==> src/rtl/spi_shift_engine_if.sv <==
// Parallel-word handshake, divider strobes and serial pins for spi_shift_engine.
// The engine takes the slave view; whatever feeds it words and strobes takes the master view.
interface spi_shift_engine_if #(
    parameter int DATA_W = 8
);
    logic [DATA_W-1:0] tx_data;
    logic              tx_valid;
    logic              tx_ready;
    logic              div_valid;
    logic              leading_edge;
    logic              trailing_edg;
    logic              miso;
    logic              mosi;
    logic              ss_n;
    logic [DATA_W-1:0] rx_data;
    logic              rx_valid;
    logic              busy;
    logic              err;

    modport master (
        output tx_data, tx_valid, leading_edge, trailing_edg, miso,
        input  tx_ready, div_valid, mosi, ss_n, rx_data, rx_valid, busy, err
    );

    modport slave (
        input  tx_data, tx_valid, leading_edge, trailing_edg, miso,
        output tx_ready, div_valid, mosi, ss_n, rx_data, rx_valid, busy, err
    );
endinterface

==> src/rtl/spi_shift_engine.sv <==
// SPI master shift engine, CPOL=1/CPHA=1: drives MOSI on SCLK falling, samples MISO on rising.
// Define SPI_LSB_FIRST_EN to shift LSB first; MSB first otherwise.
module spi_shift_engine #(
    parameter int DATA_W      = 8,
    parameter int TIMEOUT_CYC = 255
) (
    input  logic              clk,
    input  logic              rst,
    spi_shift_engine_if.slave bus
);
    localparam int CNT_W = $clog2(DATA_W) + 1;
    localparam int WD_W  = (TIMEOUT_CYC > 0) ? $clog2(TIMEOUT_CYC + 1) : 1;
    localparam logic [CNT_W-1:0] LAST_BIT = CNT_W'(DATA_W - 1);
    localparam logic [WD_W-1:0]  WD_LAST  = (TIMEOUT_CYC > 0) ? WD_W'(TIMEOUT_CYC - 1) : '0;

    typedef enum logic [1:0] {IDLE, SHIFT, DONE} state_t;

    state_t            r_state;
    logic [CNT_W-1:0]  r_bit_cnt;
    logic [WD_W-1:0]   r_wd_cnt;
    logic [DATA_W-1:0] r_tx_sh;
    logic [DATA_W-1:0] r_rx_sh;
    logic [DATA_W-1:0] r_rx_data;
    logic              r_tx_ready;
    logic              r_div_valid;
    logic              r_mosi;
    logic              r_ss_n;
    logic              r_rx_valid;
    logic              r_busy;
    logic              r_err;

    logic              w_accept;
    logic              w_lead;
    logic              w_trail;
    logic              w_timeout;
    logic              w_tx_bit;
    logic [DATA_W-1:0] w_tx_next;
    logic [DATA_W-1:0] w_rx_next;

    assign w_accept  = (r_state == IDLE) && bus.tx_valid && r_tx_ready;
    assign w_lead    = (r_state == SHIFT) && bus.leading_edge;
    assign w_trail   = (r_state == SHIFT) && bus.trailing_edg;
    // Fires on the cycle the idle count would reach TIMEOUT_CYC.
    assign w_timeout = (TIMEOUT_CYC > 0) && (r_state == SHIFT) &&
                       !bus.leading_edge && !bus.trailing_edg && (r_wd_cnt == WD_LAST);

`ifdef SPI_LSB_FIRST_EN
    assign w_tx_bit  = r_tx_sh[0];
    assign w_tx_next = {1'b0, r_tx_sh[DATA_W-1:1]};
    assign w_rx_next = {bus.miso, r_rx_sh[DATA_W-1:1]};
`else
    assign w_tx_bit  = r_tx_sh[DATA_W-1];
    assign w_tx_next = {r_tx_sh[DATA_W-2:0], 1'b0};
    assign w_rx_next = {r_rx_sh[DATA_W-2:0], bus.miso};
`endif

    // Shift registers carry no reset: they are always reloaded on accept.
    always_ff @(posedge clk) begin
        if (w_accept) begin
            r_tx_sh <= bus.tx_data;
            r_rx_sh <= '0;
        end else begin
            if (w_lead)  r_tx_sh <= w_tx_next;
            if (w_trail) r_rx_sh <= w_rx_next;
        end
    end

    always_ff @(posedge clk or negedge rst) begin
        if (!rst) begin
            r_state     <= IDLE;
            r_bit_cnt   <= '0;
            r_wd_cnt    <= '0;
            r_tx_ready  <= 1'b1;
            r_div_valid <= 1'b0;
            r_mosi      <= 1'b1;
            r_ss_n      <= 1'b1;
            r_rx_data   <= '0;
            r_rx_valid  <= 1'b0;
            r_busy      <= 1'b0;
            r_err       <= 1'b0;
        end else begin
            r_div_valid <= 1'b0;
            r_rx_valid  <= 1'b0;
            r_err       <= 1'b0;
            case (r_state)
                IDLE: begin
                    if (w_accept) begin
                        r_state     <= SHIFT;
                        r_bit_cnt   <= '0;
                        r_wd_cnt    <= '0;
                        r_tx_ready  <= 1'b0;
                        r_busy      <= 1'b1;
                        r_ss_n      <= 1'b0;
                        r_div_valid <= 1'b1;
                    end else begin
                        // Idle levels land one edge after DONE or an abort.
                        r_tx_ready <= 1'b1;
                        r_busy     <= 1'b0;
                        r_ss_n     <= 1'b1;
                        r_mosi     <= 1'b1;
                    end
                end
                SHIFT: begin
                    if (w_lead) r_mosi <= w_tx_bit;
                    if (bus.leading_edge || bus.trailing_edg) begin
                        r_wd_cnt <= '0;
                    end else if (TIMEOUT_CYC > 0) begin
                        r_wd_cnt <= r_wd_cnt + 1'b1;
                    end
                    if (w_trail) begin
                        r_bit_cnt <= r_bit_cnt + 1'b1;
                        if (r_bit_cnt == LAST_BIT) r_state <= DONE;
                    end else if (w_timeout) begin
                        r_err   <= 1'b1;
                        r_state <= IDLE;
                    end
                end
                DONE: begin
                    r_rx_data  <= r_rx_sh;
                    r_rx_valid <= 1'b1;
                    r_state    <= IDLE;
                end
                default: r_state <= IDLE;
            endcase
        end
    end

    assign bus.tx_ready  = r_tx_ready;
    assign bus.div_valid = r_div_valid;
    assign bus.mosi      = r_mosi;
    assign bus.ss_n      = r_ss_n;
    assign bus.rx_data   = r_rx_data;
    assign bus.rx_valid  = r_rx_valid;
    assign bus.busy      = r_busy;
    assign bus.err       = r_err;
endmodule

==> src/flat_wrapper.sv <==
// flat-port wrapper written by rule: the top's interface ports become plain ports
module spi_shift_engine_flat 
#(
    parameter int DATA_W      = 8,
    parameter int TIMEOUT_CYC = 255
)
  (clk, rst, bus_tx_data, bus_tx_valid, bus_leading_edge, bus_trailing_edg, bus_miso, bus_tx_ready, bus_div_valid, bus_mosi, bus_ss_n, bus_rx_data, bus_rx_valid, bus_busy, bus_err);
  spi_shift_engine_if #(.DATA_W(DATA_W)) bus_i ();
  input  logic clk;
  input  logic rst;
  input wire logic [$bits(bus_i.tx_data)-1:0] bus_tx_data;
  input wire logic [$bits(bus_i.tx_valid)-1:0] bus_tx_valid;
  input wire logic [$bits(bus_i.leading_edge)-1:0] bus_leading_edge;
  input wire logic [$bits(bus_i.trailing_edg)-1:0] bus_trailing_edg;
  input wire logic [$bits(bus_i.miso)-1:0] bus_miso;
  output wire logic [$bits(bus_i.tx_ready)-1:0] bus_tx_ready;
  output wire logic [$bits(bus_i.div_valid)-1:0] bus_div_valid;
  output wire logic [$bits(bus_i.mosi)-1:0] bus_mosi;
  output wire logic [$bits(bus_i.ss_n)-1:0] bus_ss_n;
  output wire logic [$bits(bus_i.rx_data)-1:0] bus_rx_data;
  output wire logic [$bits(bus_i.rx_valid)-1:0] bus_rx_valid;
  output wire logic [$bits(bus_i.busy)-1:0] bus_busy;
  output wire logic [$bits(bus_i.err)-1:0] bus_err;
  assign bus_i.tx_data = bus_tx_data;
  assign bus_i.tx_valid = bus_tx_valid;
  assign bus_i.leading_edge = bus_leading_edge;
  assign bus_i.trailing_edg = bus_trailing_edg;
  assign bus_i.miso = bus_miso;
  assign bus_tx_ready = bus_i.tx_ready;
  assign bus_div_valid = bus_i.div_valid;
  assign bus_mosi = bus_i.mosi;
  assign bus_ss_n = bus_i.ss_n;
  assign bus_rx_data = bus_i.rx_data;
  assign bus_rx_valid = bus_i.rx_valid;
  assign bus_busy = bus_i.busy;
  assign bus_err = bus_i.err;
  spi_shift_engine #(.DATA_W(DATA_W), .TIMEOUT_CYC(TIMEOUT_CYC)) u_core (.clk(clk), .rst(rst), .bus(bus_i));
endmodule
==> config.mk <==
export PLATFORM = asap7
export DESIGN_NAME = spi_shift_engine_flat
export DESIGN_NICKNAME = d
export VERILOG_FILES = /design/src/rtl/spi_shift_engine_if.sv /design/src/rtl/spi_shift_engine.sv /design/src/flat_wrapper.sv
export SDC_FILE = /design/constraint.sdc
export NUM_CORES = 1
export LEC_CHECK = 0
export ABC_AREA = 1
export BUFFER_PORTS_ARGS = -buffer_cell BUFx2_ASAP7_75t_R
export CAP_MARGIN = 30
export CORE_ASPECT_RATIO = 1.75
export CORE_MARGIN = 1.5
export CORE_UTILIZATION = 39
export CORNER = WC
export DETAILED_ROUTE_END_ITERATION = 8
export GPL_TIMING_DRIVEN = 0
export PLACE_DENSITY = 0.66
export SETUP_SLACK_MARGIN = 30.0
export SYNTH_ARGS = -nofsm -noshare
export SYNTH_HDL_FRONTEND = slang
export SYNTH_SLANG_ARGS = --single-unit
==> constraint.sdc <==
# times in ps, capacitances in fF
create_clock -name clk -period 450 [get_ports clk]
set_clock_uncertainty 5 [all_clocks]
set_input_delay 67.5 -clock clk [delete_from_list [all_inputs] [get_ports clk]]
set_output_delay 67.5 -clock clk [all_outputs]
set_load 1 [all_outputs]
* Yosys cells after proc, flatten, opt, wreduce, memory -nomap -nowiden
Cells that the tools add are included.
Storage, ports and cells: register bits after elaboration 44
Cells by class: add/sub/neg operators 2, eq/ne operators 10, mux-type cells 23, reductions and logical operators 17
Operators with widths (count):
- $mux W8 | 4
- $pmux W8 S2 | 1
- $mux W1 | 9
- $reduce_and A3 Y1 | 3
- $add A8 B1 Y8 const B | 1
- $eq A8 B8 Y1 const B | 1
- $mux W2 | 4
- $mux W4 | 2
- $pmux W4 S2 | 1
- $logic_and A1 B1 Y1 | 7
- $ne A2 B1 Y1 const B | 3
- $add A4 B1 Y4 const B | 1
- $eq A4 B3 Y1 const B | 1
- $pmux W2 S2 | 1
- $reduce_bool A2 Y1 | 2
- $ne A3 B1 Y1 const B | 1
- $ne A3 B3 Y1 const B | 1
- $eq A2 B1 Y1 const B | 1
- $eq A2 B2 Y1 const B | 1
- $logic_not A1 Y1 | 2
- $logic_not A2 Y1 | 1
- $ne A2 B2 Y1 const B | 1
- $pmux W1 S2 | 1
- $reduce_and A2 Y1 | 1
- $logic_or A1 B1 Y1 | 1

* Logic depth before layout (Yosys ltp)
Gate-level depths: netlist of the first run.
word-level depth 7, mapped depth 8

* Worst setup path before layout of the first run
OpenSTA, ideal clock, no wires.
path type reg-to-reg, start point register u_core.r_state[1], end point register u_core.r_wd_cnt[1], setup time 33.8 ps, data arrival time 339.0 ps, data required time 411.2 ps, path slack 72.1 ps, cell stages (with the launch flop) 8, cell sequence DFFASRHQNx1 AND2x4 NAND2x2 NAND2x2 INVx3 NAND2x2 AND2x4 NOR2x2
On the way: longest elaborated chain between the ends 5
Ends and longest elaborated chain:
- from (decl) | line spi_shift_engine.sv:18 | state_t r_state;
- from (signal assigned) | line spi_shift_engine.sv:70 | r_state <= IDLE;
- from (signal assigned) | line spi_shift_engine.sv:88 | r_state <= SHIFT;
- from (signal assigned) | line spi_shift_engine.sv:112 | if (r_bit_cnt == LAST_BIT) r_state <= DONE;
- $logic_not A2 Y1 | line spi_shift_engine.sv:40, spi_shift_engine.sv:85
- $logic_and A1 B1 Y1 (2 in series) | line spi_shift_engine.sv:40 | assign w_accept = (r_state == IDLE) && bus.tx_valid && r_tx_ready;
- $ne A2 B1 Y1 (no line)
- $reduce_and A2 Y1 (no line)
- to (signal assigned) | line spi_shift_engine.sv:108 | r_wd_cnt <= r_wd_cnt + 1'b1;
- to (decl) | line spi_shift_engine.sv:20 | logic [WD_W-1:0] r_wd_cnt;
Parallel ways exist; a longest one is shown, timed or not. A chain may end at the register's enable or synchronous reset.

* Worst setup path in the final report of the first run
start point register u_core.r_state[1], end point register u_core.r_rx_sh[0]
On the way: longest elaborated chain between the ends 3
Ends and longest elaborated chain:
- $logic_not A2 Y1 | line spi_shift_engine.sv:40
- $logic_and A1 B1 Y1 (2 in series) | line spi_shift_engine.sv:40
- to (signal assigned) | line spi_shift_engine.sv:64 | if (w_trail) r_rx_sh <= w_rx_next;
- to (decl) | line spi_shift_engine.sv:22 | logic [DATA_W-1:0] r_rx_sh;
Parallel ways exist; a longest one is shown, timed or not.

==> impl_metrics.yaml, run 1 <==
status:
  status: "finished, final reports clean"
power_and_ir_drop:
  power_frac_clock: 0.181
  peakVddDrop_mv: 2.85
  p_per_area_mw_per_mm2: 9970
  pwr-share-seq: 0.417
  switching_power_w: 0.000132
  netSwitchingFraction: 0.345
  comb_power_share: 0.402
  p_leak_nw: 394
  intPower_w: 0.000250
clock_network:
  clk_pin_slew_worst_paths_ps: 38
  cts_tree: "built"
  ctsRootBufferMaster: "BUFx4"
  clockBufferDepth: 2
  worstSkewPairLatency_ps: 82
  post_cts_resized: 0
  cts.sinks: 44
  hold_buffers: 0
  cts_buffers: 5
  htree_levels: 2
  post-cts-setup-buffers: 0
routing:
  routed-via-count: 1849
  vias_per_cell: 5.11
  antenna_left: 0
  routed_wirelength_um: 479
  wl_m2_um: 169
  drtIter0Drc: 28
  first_pass_iters: 2
  wl_m3_um: 261
  m4_wirelength_um: 33
  drcViolationCount: 0
  wl_per_cell_um: 1.32
yosys:
  yosys.area.top_type_share: 0.341
  ys_ff_latch: 44
  syn_avg_cell_area_um2: 0.148
  syn_area_um2: 31.1
  ys.flop_type: "DFFASRHQNx1"
  seq_area_frac_synth: 0.491
  synth_top_area_cell: "DFFASRHQNx1"
  synthDistinctLibCells: 34
  yosys_warnings: 1
  synth_area_leaders: "DFFASRHQNx1, DFFHQNx1, AO21x1, INVx1, OAI21x1"
  yosysMostFrequentCell: "INVx1"
  netlist_instances: 210
  async_flop_share: 0.636
  yosys-top-cells-count: "INVx1, DFFASRHQNx1, AO21x1"
floorplanning:
  row_count: 43
  die_x_um: 9.76
  core_area_um2: 77.7
  io_pins: 29
  dieArea_um2: 145
  die_h_um: 14.8
  start_util: 0.401
final_layout:
  final_util: 0.493
  antenna_cells: 0
  fillers: 441
  syn_to_final_growth_pct: 23.2
  multi_input_area_um2: 12.6
  drive_gt1_frac: 0.312
  stdcell_area_um2: 38.4
  nets: 289
  seq_area_um2: 15.3
worst_setup_path:
  max_stage_delay_ps: 122
  path_class: "flip-flop to flip-flop"
  crit_family: "flip-flops"
  crit_top_cell: "BUFx6f"
  crit_fanout: 10
  worstPathCellList: "BUFx6f -> INVx4 -> NOR2x2 -> NAND2x2 -> BUFx12f -> NAND2x1 -> OA211x2 -> BUFx6f"
  arrival_ps: 452
  path_buf_inv: 4
  cp_slowest_cell: "DFFASRHQNx1"
  cp-end-kind: "flip-flop"
  crit_required_ps: 526
  worst_setup_path_start_kind: "flip-flop"
sta:
  fmax_ghz: 2.66
  max_slew.worst_pin.slew_ps: 189
  rsz0062_at_grt: "false"
  maxSlewViolCount: 0
  hold_ws_ps: 6.35
  max_slew_margin: 0.410
  fin_crit_sh: 0.834
  finalHoldViolCount: 0
  period_needed_ps: 375
  tns_ps: 0
  setup_viol: 0
hold_path:
  worstHoldPathType: "primary input to async pin"
grt:
  grt_pass1_vias: 1897
  grt_overflow: 0
  grt_max_degree: 29
  grt_usage: 0.0435
  grt_pass1_wl_um: 840
placement:
  gp_congestion: 0.512
  placed_area_um2: 36.9
  hpwlAfterDp_um: 387
  io_buffers: 28
job:
  drv_cap: 0
area by class of cell:
cell class,instances,area share
flip-flops and latches,44,0.398
multi-input cells,117,0.330
well taps,86,0.0654
repair buffers,31,0.0608
inverters,41,0.0528
tie cells,28,0.0319
clock buffers,8,0.0312
plain buffers,7,0.0300
power groups by stage:
stage	sequential (W)	combinational (W)	clock, W
global placement	0.000163	0.000152	0
detailed placement	0.000163	0.000154	0
CTS	0.000160	0.000154	0.0000707
global route	0.000162	0.000164	0.0000729
floorplan	0.000160	0.000129	0
finish	0.000159	0.000154	0.0000694
metrics by stage:
step / setup slack, ps / power [W] / cells
2_1_floorplan: 72.1 / 0.000289 / 237
3_3_place_gp: 47.7 / 0.000315 / 351
3_5_place_dp: 44.7 / 0.000317 / 351
4_1_cts: 41.6 / 0.000385 / 359
5_1_grt: 65.1 / 0.000398 / 362
6_report: 74.7 / 0.000382 / 362
final timing paths:
path / start / endpoint / slack (ps) / cells past startpoint
max reg2reg: u_core.r_state[1] / u_core.r_rx_sh[0] / 75 / 8
max: u_core.r_state[1] / u_core.r_rx_sh[0] / 75 / 8
min in group clk: bus_tx_data[2] / u_core.r_tx_sh[2] / 7 / 3
max in group asynchronous: rst / u_core.bus.ss_n / 344 / 1
min: rst / u_core.bus.busy / 6 / 1
min reg2reg: u_core.r_tx_sh[7] / u_core.r_tx_sh[7] / 71 / 1
state kept, by name (all words and copies together), names as in the netlist, 2 cells and up:
signal	flops
u_core.r_tx_sh	8
u_core.r_wd_cnt	8
u_core.r_rx_sh	8
u_core.r_state	2
u_core.r_bit_cnt	4
u_core.bus.rx_data	8
per-layer routing:
layer	vias to the layer above	track usage	share of wire
M1	769	-	-
M3	59	0.0984	0.54
M2	1006	0.0772	0.35
M7	-	0	0
M6	0	0	0
M5	0	0.0148	0.029
M4	15	0.0198	0.069
cells in the final DEF, fill, tap and decap left out:
cell type    count
AND3x1           5
BUFx2           32
AND2x4           2
AO22x2           1
DFFASRHQNx1     28
BUFx12f          2
NOR2x1          15
OAI21x1         12
OA21x2           9
AOI21x1          9
AO21x1          24
INVx1           33
XNOR2x2          1
OA211x2          1
DFFHQNx1        16
INVx4            2
INVx5            1
BUFx6f           4
AND3x4           1
OR4x2            1
AOI22x1          7
AND4x2           1
AND2x2           4
BUFx4f           1
OAI22x1          1
NAND2x2          6
NAND3x1          1
TIEHIx1         28
NOR2x2           4
BUFx4            5
BUFx24           1
INVx2            4
INVx3            1
AO21x2           1
BUFx8            1
NAND2x1         10
NOR3x1           1
cell families (layout without fill, tap and decap cells):
family / count (synthesis) / after routing / share of synthesized area
AOI/OAI and AO/OA: 65 / 65 / 0.225
xor gates and xnor gates: 1 / 1 / 0.00515
buffers and inverters: 48 / 87 / 0.102
DFF: 44 / 44 / 0.491
other: 1 / 28 / 0.00140
and+or+nand+nor: 51 / 51 / 0.176
Power figures use the tool's default switching activity.
==> run 2, diff against run 1 <==
- ABC_AREA: 1 -> 0
- clock period: 450 -> 374 ps (I/O delays scaled with it)
==> impl_metrics.yaml, run 2 <==
floorplanning:
  io_pins: 29
  die_h_um: 14.8
  start_util: 0.396
  row_count: 43
  dieArea_um2: 143
  core_area_um2: 77.7
  die_x_um: 9.72
routing:
  antenna_left: 0
  vias_per_cell: 5.47
  drtIter0Drc: 48
  wl_m3_um: 288
  drcViolationCount: 0
  wl_m2_um: 203
  first_pass_iters: 2
  m4_wirelength_um: 31
  wl_per_cell_um: 1.41
  routed_wirelength_um: 549
  routed-via-count: 2128
power_and_ir_drop:
  intPower_w: 0.000314
  power_frac_clock: 0.135
  p_leak_nw: 404
  peakVddDrop_mv: 2.67
  switching_power_w: 0.000149
  netSwitchingFraction: 0.322
  comb_power_share: 0.466
  pwr-share-seq: 0.399
  p_per_area_mw_per_mm2: 11800
final_layout:
  nets: 316
  syn_to_final_growth_pct: 28.0
  stdcell_area_um2: 39.4
  drive_gt1_frac: 0.403
  final_util: 0.507
  final_common_cell: "BUFx2"
  fillers: 437
  instances_no_fill: 389
  antenna_cells: 0
  final_cell_mix: "BUFx2, INVx1, DFFASRHQNx1, TIEHIx1, DFFHQNx1"
placement:
  io_buffers: 28
  hpwlAfterDp_um: 413
  placed_area_um2: 36.7
  dp_cells: 363
  gp_congestion: 0.498
clock_network:
  clk_pin_slew_worst_paths_ps: 37
  cts_buffers: 5
  cts_tree: "built"
  clockBufferDepth: 2
  cts.sinks: 44
  ctsRootBufferMaster: "BUFx4"
  htree_levels: 2
  worstSkewPairLatency_ps: 82
worst_setup_path:
  arrival_ps: 408
  setup.worst_path.start: "u_core.r_state[0]"
  r2r_end: "u_core.r_bit_cnt[1]"
  endpoint: "u_core.r_bit_cnt[1]"
  rr_worst_depth: 7
  r2r_start: "u_core.r_state[0]"
  cp-end-kind: "flip-flop"
  reg2reg_slack_ps: 15
  crit_fanout: 10
  crit_required_ps: 422
  path_class: "flip-flop to flip-flop"
  worst_setup_path_start_kind: "flip-flop"
sta:
  maxSlewViolCount: 0
  rsz0062_at_grt: "true"
  period_needed_ps: 359
  tns_ps: 0
  finalHoldViolCount: 0
  hold_ws_ps: 6.77
  fmax_ghz: 2.78
  fin_crit_sh: 0.961
  max_slew.worst_pin.slew_ps: 190
  max_slew_margin: 0.407
  setup_viol: 0
hold_path:
  hp-start: "bus_tx_data[7]"
  worstHoldPathType: "primary input to flip-flop"
  holdPathStages: 2
grt:
  grt_pass1_wl_um: 908
  grt_usage: 0.0487
  grt_max_degree: 29
  grt_overflow: 0
  grt_pass1_vias: 2058
yosys:
  yosysMostFrequentCell: "INVx1"
  syn_avg_cell_area_um2: 0.139
  ys_ff_latch: 44
  synthDistinctLibCells: 30
  synth_top_area_cell: "DFFASRHQNx1"
  yosys-top-cells-count: "INVx1, DFFASRHQNx1, DFFHQNx1"
  ys.flop_type: "DFFASRHQNx1"
  netlist_instances: 222
  seq_area_frac_synth: 0.496
  yosys.area.top_type_share: 0.345
  yosys_warnings: 1
  syn_area_um2: 30.8
  synth_area_leaders: "DFFASRHQNx1, DFFHQNx1, INVx1, OA211x2, OA21x2"
  async_flop_share: 0.636
status:
  status: "finished, final reports clean"
job:
  drv_cap: 0
==> run 2: cell count changes after synthesis, sizes merged, moves of 8 or more <==
| cell | delta |
|---|---|
| OR3 | +15 |
| NOR2 | -8 |
| OA211 | +13 |
| BUF | +14 |
| AO21 | -18 |
==> run 2: power groups by stage <==
stage          clock network [W]  registers, W  logic, W
3_5_place_dp                   0      0.000190  0.000198
6_report               0.0000626      0.000185  0.000216
4_1_cts                0.0000642      0.000185  0.000214
2_1_floorplan                  0      0.000187  0.000164
3_3_place_gp                   0      0.000189  0.000196
5_1_grt                0.0000670      0.000188  0.000229
==> run 2: layout make-up <==
cell class                 instances  area (um^2)  area share
clock buffer                       8        0.831      0.0211
tie                               28         1.22      0.0311
sequential                        44         15.3       0.388
buffer                            21         2.17      0.0552
timing repair buffer              46         3.62      0.0918
multi-input combinational        114         11.8       0.300
inverter                          42         1.95      0.0496
tap                               86         2.51      0.0637
==> run 2: cell families after synthesis <==
family	after synthesis	synth area share
compound gates	54	0.203
buf+inv	63	0.120
flops	44	0.496
other cells	1	0.00142
simple gates	60	0.179
==> run 2: stage by stage <==
stage                     setup slack (ps)  total power, W
final                                 14.7        0.000464
after global routing                  2.89        0.000483
after CTS                             13.7        0.000464
after floorplan                       16.8        0.000351
after detailed placement              1.52        0.000388
after global placement                5.31        0.000386
==> run 2: timing repair <==
action | in CTS | in global routing
pin swaps | 5 | 6
hold buffers | 3 | 0
endpoints found under the hold margin | 9 | 0
setup buffers | 12 | 3
gates resized for setup | 8 | 5
setup endpoints to repair | 28 | 27
==> run 2: worst min-delay path by stage <==
stage | slack, ps | endpoint
after CTS | 6 | u_core.r_tx_sh[5]
final | 7 | u_core.r_tx_sh[7]
after detailed placement | 82 | u_core.bus.busy
after floorplan | 8 | u_core.bus.mosi
after global routing | 2 | u_core.r_tx_sh[7]
after global placement | 79 | u_core.bus.busy
==> run 2: worst max-delay path: stages, from the launching register on <==
cell and delay, ps:
DFFASRHQNx1 98, BUFx6f 40, INVx5 14, AND3x1 43
BUFx6f 33, BUFx12f 27, AND3x1 37, OA21x2 32
==> run 2: per-layer routing <==
metal  GRT usage  part of all wire
M7             0                 0
M6             0                 0
M5        0.0198             0.044
M4        0.0172             0.056
M3         0.106              0.52
M2        0.0928              0.37
==> run 3, diff against run 2 <==
- CTS_BUF_LIST: not set -> BUFx8_ASAP7_75t_R
==> impl_metrics.yaml, run 3 (synthesized netlist as in run 2, its figures left out) <==
status:
  status: "finished, final reports clean"
worst_setup_path:
  crit_fanout: 8
  crit_top_cell: "BUFx6f"
  cp_slowest_cell: "DFFASRHQNx1"
  arrival_ps: 394
  worstPathCellList: "BUFx6f -> AND3x4 -> NAND2x2 -> BUFx6f -> BUFx6f -> AND3x1 -> AO21x1"
  crit_required_ps: 408
  max_stage_delay_ps: 94
  r2r_end: "u_core.r_bit_cnt[0]"
  reg2reg_slack_ps: 14
  path_class: "flip-flop to flip-flop"
  cp-end-kind: "flip-flop"
  r2r_start: "u_core.r_state[0]"
  rr_worst_depth: 7
  worst_setup_path_start_kind: "flip-flop"
routing:
  wl_m3_um: 303
  vias_per_cell: 5.45
  routed-via-count: 2157
  antenna_left: 0
  routed_wirelength_um: 566
  m4_wirelength_um: 31
  drcViolationCount: 0
  first_pass_iters: 3
  wl_per_cell_um: 1.43
  drtIter0Drc: 48
  wl_m2_um: 204
sta:
  setup_viol: 0
  fmax_ghz: 2.78
  fin_crit_sh: 0.963
  rsz0062_at_grt: "true"
  period_needed_ps: 360
  finalHoldViolCount: 0
  maxSlewViolCount: 0
  max_slew.worst_pin.slew_ps: 191
  max_slew_margin: 0.403
  tns_ps: 0
final_layout:
  final_common_cell: "BUFx2"
  instances_no_fill: 396
  antenna_cells: 0
  nets: 323
  drive_gt1_frac: 0.410
  final_cell_mix: "BUFx2, INVx1, DFFASRHQNx1, TIEHIx1, DFFHQNx1"
  multi_input_area_um2: 11.9
  syn_to_final_growth_pct: 31.9
  fillers: 439
  seq_area_um2: 15.3
  final_util: 0.522
placement:
  gp_congestion: 0.498
  hpwlAfterDp_um: 413
  dp_cells: 363
  io_buffers: 28
clock_network:
  hold_buffers: 0
  worstSkewPairLatency_ps: 69
  cts.sinks: 44
  cts_tree: "built"
  htree_levels: 2
  clockBufferDepth: 2
  cts_buffers: 5
  ctsRootBufferMaster: "BUFx8"
  clk_pin_slew_worst_paths_ps: 25
floorplanning:
  dieArea_um2: 143
  start_util: 0.396
  die_h_um: 14.8
  die_x_um: 9.72
  core_area_um2: 77.7
  row_count: 43
  io_pins: 29
power_and_ir_drop:
  p_leak_nw: 437
  p_per_area_mw_per_mm2: 12000
  peakVddDrop_mv: 3.12
job:
  drv_cap: 0
hold_path:
  hp-start: "bus_tx_data[1]"
  min_to: "u_core.r_tx_sh[1]"
  holdPathStages: 2
  worstHoldPathType: "primary input to flip-flop"
grt:
  grt_pass1_vias: 2056
  grt_pass1_wl_um: 908
  grt_max_degree: 29
  grt_usage: 0.0490
  grt_overflow: 0
## run 3: cell types whose count changed in the layout (fill, tap and decap cells not counted), moves of 2 or more
cell	delta
INVx4	+2
BUFx8	+5
INVx1	+2
BUFx4	-5
BUFx6f	+7
## run 3: layer usage
metal | GRT usage | part of all wire
M6 | 0 | 0
M4 | 0.0174 | 0.055
M2 | 0.0913 | 0.36
M5 | 0.0224 | 0.048
M3 | 0.107 | 0.54
M7 | 0 | 0
## run 3: final cells by class
cell class | instances | share of cell area
buffer | 21 | 0.0542
clock buffer | 6 | 0.0259
clock inverter | 2 | 0.00216
inverter | 42 | 0.0481
multi-input combinational | 114 | 0.293
sequential | 44 | 0.376
tap | 86 | 0.0618
tie | 28 | 0.0302
timing repair buffer | 53 | 0.108
## run 3: power by group
group	total (W)	switching, W	internal [W]	leakage [nW]
logic	0.000225	0.0000955	0.000130	309
clock network	0.0000778	0.0000344	0.0000434	20.5
registers	0.000186	0.0000235	0.000162	107
## run 3: worst max path at each step
stage	start	endpoint	slack [ps]
6_report	u_core.r_state[0]	u_core.r_bit_cnt[0]	14
2_1_floorplan	u_core.r_wd_cnt[1]	u_core.r_wd_cnt[7]	17
3_3_place_gp	u_core.r_wd_cnt[1]	u_core.r_wd_cnt[7]	5
4_1_cts	u_core.r_wd_cnt[4]	u_core.r_wd_cnt[7]	14
3_5_place_dp	u_core.r_wd_cnt[1]	u_core.r_wd_cnt[7]	2
5_1_grt	u_core.r_state[1]	u_core.r_bit_cnt[2]	6
## run 3: through the flow
step	setup WS (ps)	area (um^2)	power [W]	hold WS (ps)
final	13.7	40.6	0.000489	14.8
after global routing	5.64	40.6	0.000508	12.0
after CTS	13.8	39.1	0.000478	13.6
after detailed placement	1.52	36.7	0.000388	81.7
after global placement	5.31	36.7	0.000386	79.0
after floorplan	16.8	32.2	0.000351	8.26
## run 3: worst max-delay path: cells and delay by family, from the launching register on
| kind | cells | cell delay [ps] |
|---|---|---|
| AO/OA/AOI/OAI | 1 | 25 |
| buffers and inverters | 3 | 100 |
| flip-flops | 1 | 94 |
| AND/OR/NAND/NOR | 3 | 104 |
## run 3: timing repair
item,in CTS,in global routing
pin swaps,2,7
setup buffers,10,13
gates resized for setup,12,4
setup endpoints to repair,25,25
gates cloned,1,1
